==> src/rtl/hash_sequencer.sv <==
// hash_sequencer: round-robin job sequencer for the shared Keccak-f[1600] core.
// Ports: req_i/nblk*_i request side, grant_o owner, in_* absorb lane handshake,
//   st_clr_o/lane_xor_o/lane_idx_o/perm_en_o/round_idx_o core control,
//   out_* squeeze lane handshake, done_o end-of-job pulse; ovr_rst1 async high.
module hash_sequencer #(
   parameter int unsigned ROUNDS     = 24,
   parameter int unsigned RATE_LANES = 17,
   parameter int unsigned OUT_LANES  = 4,
   parameter int unsigned NBLK_W     = 8
) (
   input  logic              clk,
   input  logic              ovr_rst1,
   input  logic [1:0]        req_i,
   input  logic [NBLK_W-1:0] nblk0_i,
   input  logic [NBLK_W-1:0] nblk1_i,
   output logic [1:0]        grant_o,
   input  logic              in_valid_i,
   output logic              in_ready_o,
   output logic              st_clr_o,
   output logic              lane_xor_o,
   output logic [4:0]        lane_idx_o,
   output logic              perm_en_o,
   output logic [4:0]        round_idx_o,
   output logic              out_valid_o,
   input  logic              out_ready_i,
   output logic              done_o
);

   typedef enum logic [2:0] {
      S_IDLE,
      S_CLEAR,
      S_ABSORB,
      S_PERMUTE,
      S_SQUEEZE,
      S_DONE
   } state_e;

   localparam logic [4:0] LAST_LANE = 5'(RATE_LANES - 1);
   localparam logic [4:0] LAST_OUT  = 5'(OUT_LANES - 1);
   localparam logic [4:0] LAST_RND  = 5'(ROUNDS - 1);

   state_e            state_q, state_d;
   logic [1:0]        grant_q, grant_d;
   logic [4:0]        lane_q, lane_d;
   logic [4:0]        round_q, round_d;
   logic [NBLK_W-1:0] blk_q, blk_d;
   logic [NBLK_W-1:0] nblk_q, nblk_d;
   logic              last_q, last_d;

   logic              st_clr_q, in_ready_q, perm_en_q;
   logic              out_valid_q, done_q;

   logic              win;
   logic [NBLK_W-1:0] nblk_sel;
   logic [NBLK_W-1:0] blk_inc;

   // Contention goes to the requester that did not own the previous job.
   assign win      = (req_i == 2'b11) ? ~last_q : req_i[1];
   assign nblk_sel = win ? nblk1_i : nblk0_i;
   assign blk_inc  = blk_q + NBLK_W'(1);

   always_comb begin
      state_d = state_q;
      grant_d = grant_q;
      lane_d  = lane_q;
      round_d = round_q;
      blk_d   = blk_q;
      nblk_d  = nblk_q;
      last_d  = last_q;
      unique case (state_q)
         S_IDLE: begin
            if (req_i != 2'b00) begin
               grant_d = win ? 2'b10 : 2'b01;
               // A zero block count still runs one block.
               nblk_d  = (nblk_sel == '0) ? NBLK_W'(1) : nblk_sel;
               blk_d   = '0;
               lane_d  = '0;
               round_d = '0;
               state_d = S_CLEAR;
            end
         end
         S_CLEAR: begin
            lane_d  = '0;
            state_d = S_ABSORB;
         end
         S_ABSORB: begin
            if (in_valid_i) begin
               if (lane_q == LAST_LANE) begin
                  round_d = '0;
                  state_d = S_PERMUTE;
               end else begin
                  lane_d = lane_q + 5'd1;
               end
            end
         end
         S_PERMUTE: begin
            if (round_q == LAST_RND) begin
               blk_d   = blk_inc;
               lane_d  = '0;
               state_d = (blk_inc == nblk_q) ? S_SQUEEZE : S_ABSORB;
            end else begin
               round_d = round_q + 5'd1;
            end
         end
         S_SQUEEZE: begin
            if (out_ready_i) begin
               if (lane_q == LAST_OUT) begin
                  state_d = S_DONE;
               end else begin
                  lane_d = lane_q + 5'd1;
               end
            end
         end
         S_DONE: begin
            last_d  = grant_q[1];
            grant_d = 2'b00;
            lane_d  = '0;
            round_d = '0;
            state_d = S_IDLE;
         end
         default: begin
            grant_d = 2'b00;
            state_d = S_IDLE;
         end
      endcase
   end

   always_ff @(posedge clk or posedge ovr_rst1) begin
      if (ovr_rst1) begin
         state_q     <= S_IDLE;
         grant_q     <= 2'b00;
         lane_q      <= '0;
         round_q     <= '0;
         blk_q       <= '0;
         nblk_q      <= '0;
         last_q      <= 1'b1;
         st_clr_q    <= 1'b0;
         in_ready_q  <= 1'b0;
         perm_en_q   <= 1'b0;
         out_valid_q <= 1'b0;
         done_q      <= 1'b0;
      end else begin
         state_q     <= state_d;
         grant_q     <= grant_d;
         lane_q      <= lane_d;
         round_q     <= round_d;
         blk_q       <= blk_d;
         nblk_q      <= nblk_d;
         last_q      <= last_d;
         st_clr_q    <= (state_d == S_CLEAR);
         in_ready_q  <= (state_d == S_ABSORB);
         perm_en_q   <= (state_d == S_PERMUTE);
         out_valid_q <= (state_d == S_SQUEEZE);
         done_q      <= (state_d == S_DONE);
      end
   end

   assign grant_o     = grant_q;
   assign in_ready_o  = in_ready_q;
   assign st_clr_o    = st_clr_q;
   assign lane_xor_o  = in_valid_i & in_ready_q;
   assign lane_idx_o  = lane_q;
   assign perm_en_o   = perm_en_q;
   assign round_idx_o = round_q;
   assign out_valid_o = out_valid_q;
   assign done_o      = done_q;

endmodule
==> config.mk <==
export PLATFORM = asap7
export DESIGN_NAME = hash_sequencer
export DESIGN_NICKNAME = d
export VERILOG_FILES = /design/src/rtl/hash_sequencer.sv
export SDC_FILE = /design/constraint.sdc
export NUM_CORES = 1
export LEC_CHECK = 0
export ABC_AREA = 0
export ABC_CLOCK_PERIOD_IN_PS = 660
export BUFFER_PORTS_ARGS = -buffer_cell BUFx4_ASAP7_75t_R
export CORE_ASPECT_RATIO = 2
export CORE_MARGIN = 1
export CORE_UTILIZATION = 25
export CORNER = WC
export CTS_CLUSTER_DIAMETER = 10
export DETAILED_ROUTE_END_ITERATION = 12
export GPL_TIMING_DRIVEN = 0
export PLACE_DENSITY_LB_ADDON = 0.1
export SYNTH_ARGS = -nofsm -noshare
export SYNTH_HDL_FRONTEND = slang
export SYNTH_SLANG_ARGS = --single-unit
==> constraint.sdc <==
# times in ps, capacitances in fF
create_clock -name clk -period 660 [get_ports clk]
set_input_delay 99 -clock clk [delete_from_list [all_inputs] [get_ports clk]]
set_output_delay 99 -clock clk [all_outputs]
set_load 2 [all_outputs]
==> metrics <==
H-tree depth 2; Synth Register Bits 37; outcome complete, no violations; Vias around 2,700; Die ar. just over 200 um^2; Total GRT Usage 5.49%; post-route clock period utilization 73.3%; Nets around 390; Seq. cell area about 14 um^2; Iteration-0 DRC Markers 35; CP max FO 7; first-pass GRT wire length between 1 and 1.5 mm; Worst slew margin between 50% and 60%; placed inst area roughly 47 um^2; area grow syn2layout 28.0%; design area approximately 48 um^2; Clock Sinks 37; WP data arrival roughly 540 ps; vias in the first global route approximately 2,800; syn_area_per_cell approximately 0.13 um^2; Non-Filler Instances ~500; pwr dens 4010 mW/mm^2; Buffers on Ports 39; # hold bufs at CTS 0; die width between 10 and 15 um; maximum root-to-sink buffer count 2; Yosys warning count 1; Slew Viols, Final 0; DP Cell Count 483; CTS resizes 0; RSZ-0062 raised after global routing false; vias per cell 5.62; CTS tree done; Max Fclk 2070 MHz; synth top area cells DFFASRHQNx1, INVx1, NAND2x1; Setup CP Type reg -> reg; leakage 516 nW; post-synth top area cell DFFASRHQNx1; library cells used by synthesis 36; CP top delay family simple AND/OR/NAND/NOR gates; Detail Route Antenna Nets 0; Hold Vio Cnt, Final 0; Worst setup EP type register; startpoint types register; setup bufs post-CTS 0; Setup Skew slightly above 5 ps; core area between 100 and 150 um^2; Mapped Area 37.3 um^2; Post-Synthesis Cells 280; Buf/Inv on CP 2; Crit-path slowest cell DFFASRHQNx1; Data required, critical path just over 700 ps; setup violators final 0; Placer Congestion roughly 0.52; drt wl/cell between 1.5 and 2 um; TritonCTS Buffers 5; DIE HEIGHT about 19 um; fraction of layout cells with a size suffix above 1 between 30% and 40%; Yosys top cell area share 37.6%; largest net degree at the start of global routing 19; final setup TNS 0 ps; final wirelength 873 um; max incr delay on CP about 130 ps; Post-synth ARST share 100%; num rows 63; Starting Density approximately a quarter; Final HPWL DP 719 um; Synth Flop Type DFFASRHQNx1; Worst VDD drop roughly 1200 uV; worst skew pair latency 80 ps; first drt pass iteration count 3; Max-Cap Viols 0; DRC viols 0; CTS Root Cell BUFx4; Slew @ Worst Pin about 130 ps; CP most frequent cell BUFx6f; ant diodes 0; gr ovfl total 0; # IOs 40; sequential share of the synthesized area 37.6%; Min-Delay Path Class in -> async; min Tclk post-route 484 ps; area occupied by multi-input gates about 19 um^2; Filler cells 753; critical path cell sequence OR4x1 > BUFx6f > OR3x1 > AOI221x1 > AND5x1 > OA211x2 > BUFx6f; Worst-path clk slew between 30 and 40 ps
-- worst reg2reg max path, stage delays in order, from the launching register on --
cell and delay (ps):
DFFASRHQNx1 131, OR4x1 73, BUFx6f 35, OR3x1 49
AOI221x1 27, AND5x1 70, OA211x2 48, BUFx6f 25
-- where the power goes --
group,internal [W],switching [W]
sequential,0.0000555,0.0000135
clock,0.0000157,0.0000167
combinational,0.0000475,0.0000423
total,0.000119,0.0000725
-- state kept, by name (all words and copies together), names as in the netlist, 2 cells and up --
name and flops:
blk_q 8, nblk_q 8, grant_o 2, round_idx_o 5
lane_idx_o 5, state_q 3
-- kinds of logic after synthesis --
group,count (synthesis),share of synthesized area (%)
AOI/OAI and AO/OA,72,23.6
xor gates and xnor gates,10,4.30
buffers and inverters,64,10.1
DFF,37,37.6
other,1,0.117
and+or+nand+nor,96,24.3
-- metrics by stage --
| step | utilization [%] | total power [W] | setup slack [ps] | hold slack, ps |
|---|---|---|---|---|
| floorplan | - | 0.000136 | 207 | 83.3 |
| global placement | 31.9 | 0.000161 | 180 | 86.5 |
| detailed placement | 32.2 | 0.000162 | 182 | 87.8 |
| CTS | 32.7 | 0.000195 | 176 | 33.3 |
| global route | 32.7 | 0.000202 | 158 | 31.4 |
| finish | 32.7 | 0.000192 | 176 | 34.7 |
-- worst paths after layout --
kind                                start              to  slack, ps  cells after the start
worst min-delay path             ovr_rst1  round_idx_o[0]         35                      2
max in group asynchronous        ovr_rst1          last_q        493                      4
min in group clk                 req_i[1]      grant_o[0]         76                      3
worst min register to register  nblk_q[2]       nblk_q[2]         87                      1
worst max-delay path             blk_q[1]     out_valid_o        176                      7
worst max register to register   blk_q[1]     out_valid_o        176                      7
-- Yosys cell counts, drive strengths merged, types with 4 or more instances --
master     count
XNOR2          7
AND2          11
BUF           21
OAI21         11
OR2            5
INV           43
NAND2         21
OR3           19
AO21           7
AOI21         12
NOR2           6
DFFASRHQN     37
AO32           9
AND3          12
AND4           5
NOR3           4
OA211         12
OR4            9
OA21           9
-- layout by cell type (no fill, tap or decap), types with 11 or more instances in the layout --
master,Yosys,routed
INVx1,42,41
OA211x2,12,12
DFFASRHQNx1,37,37
NAND2x1,21,21
BUFx4,0,44
AND3x1,11,11
BUFx2,16,16
OAI21x1,11,11
AOI21x1,12,12
OR3x1,19,19
TIEHIx1,1,37
AND2x2,11,11
-- layout make-up --
| type | instances | area share (%) |
|---|---|---|
| Multi-Input combinational cell | 178 | 40.8 |
| Sequential cell | 37 | 29.4 |
| Timing Repair Buffer | 41 | 9.37 |
| Tap cell | 126 | 7.69 |
| Inverter | 43 | 4.00 |
| Buffer | 21 | 3.91 |
| Tie cell | 37 | 3.39 |
| Clock buffer | 6 | 1.50 |
-- routing by layer --
metal	up-vias	track usage, %	wire length [um]
M5	0	1.96	32
M3	88	13.9	540
M6	0	0	0
M1	1095	-	-
M2	1532	9.05	268
M4	31	1.12	32
M7	-	0	0
Power figures use the tool's default switching activity.
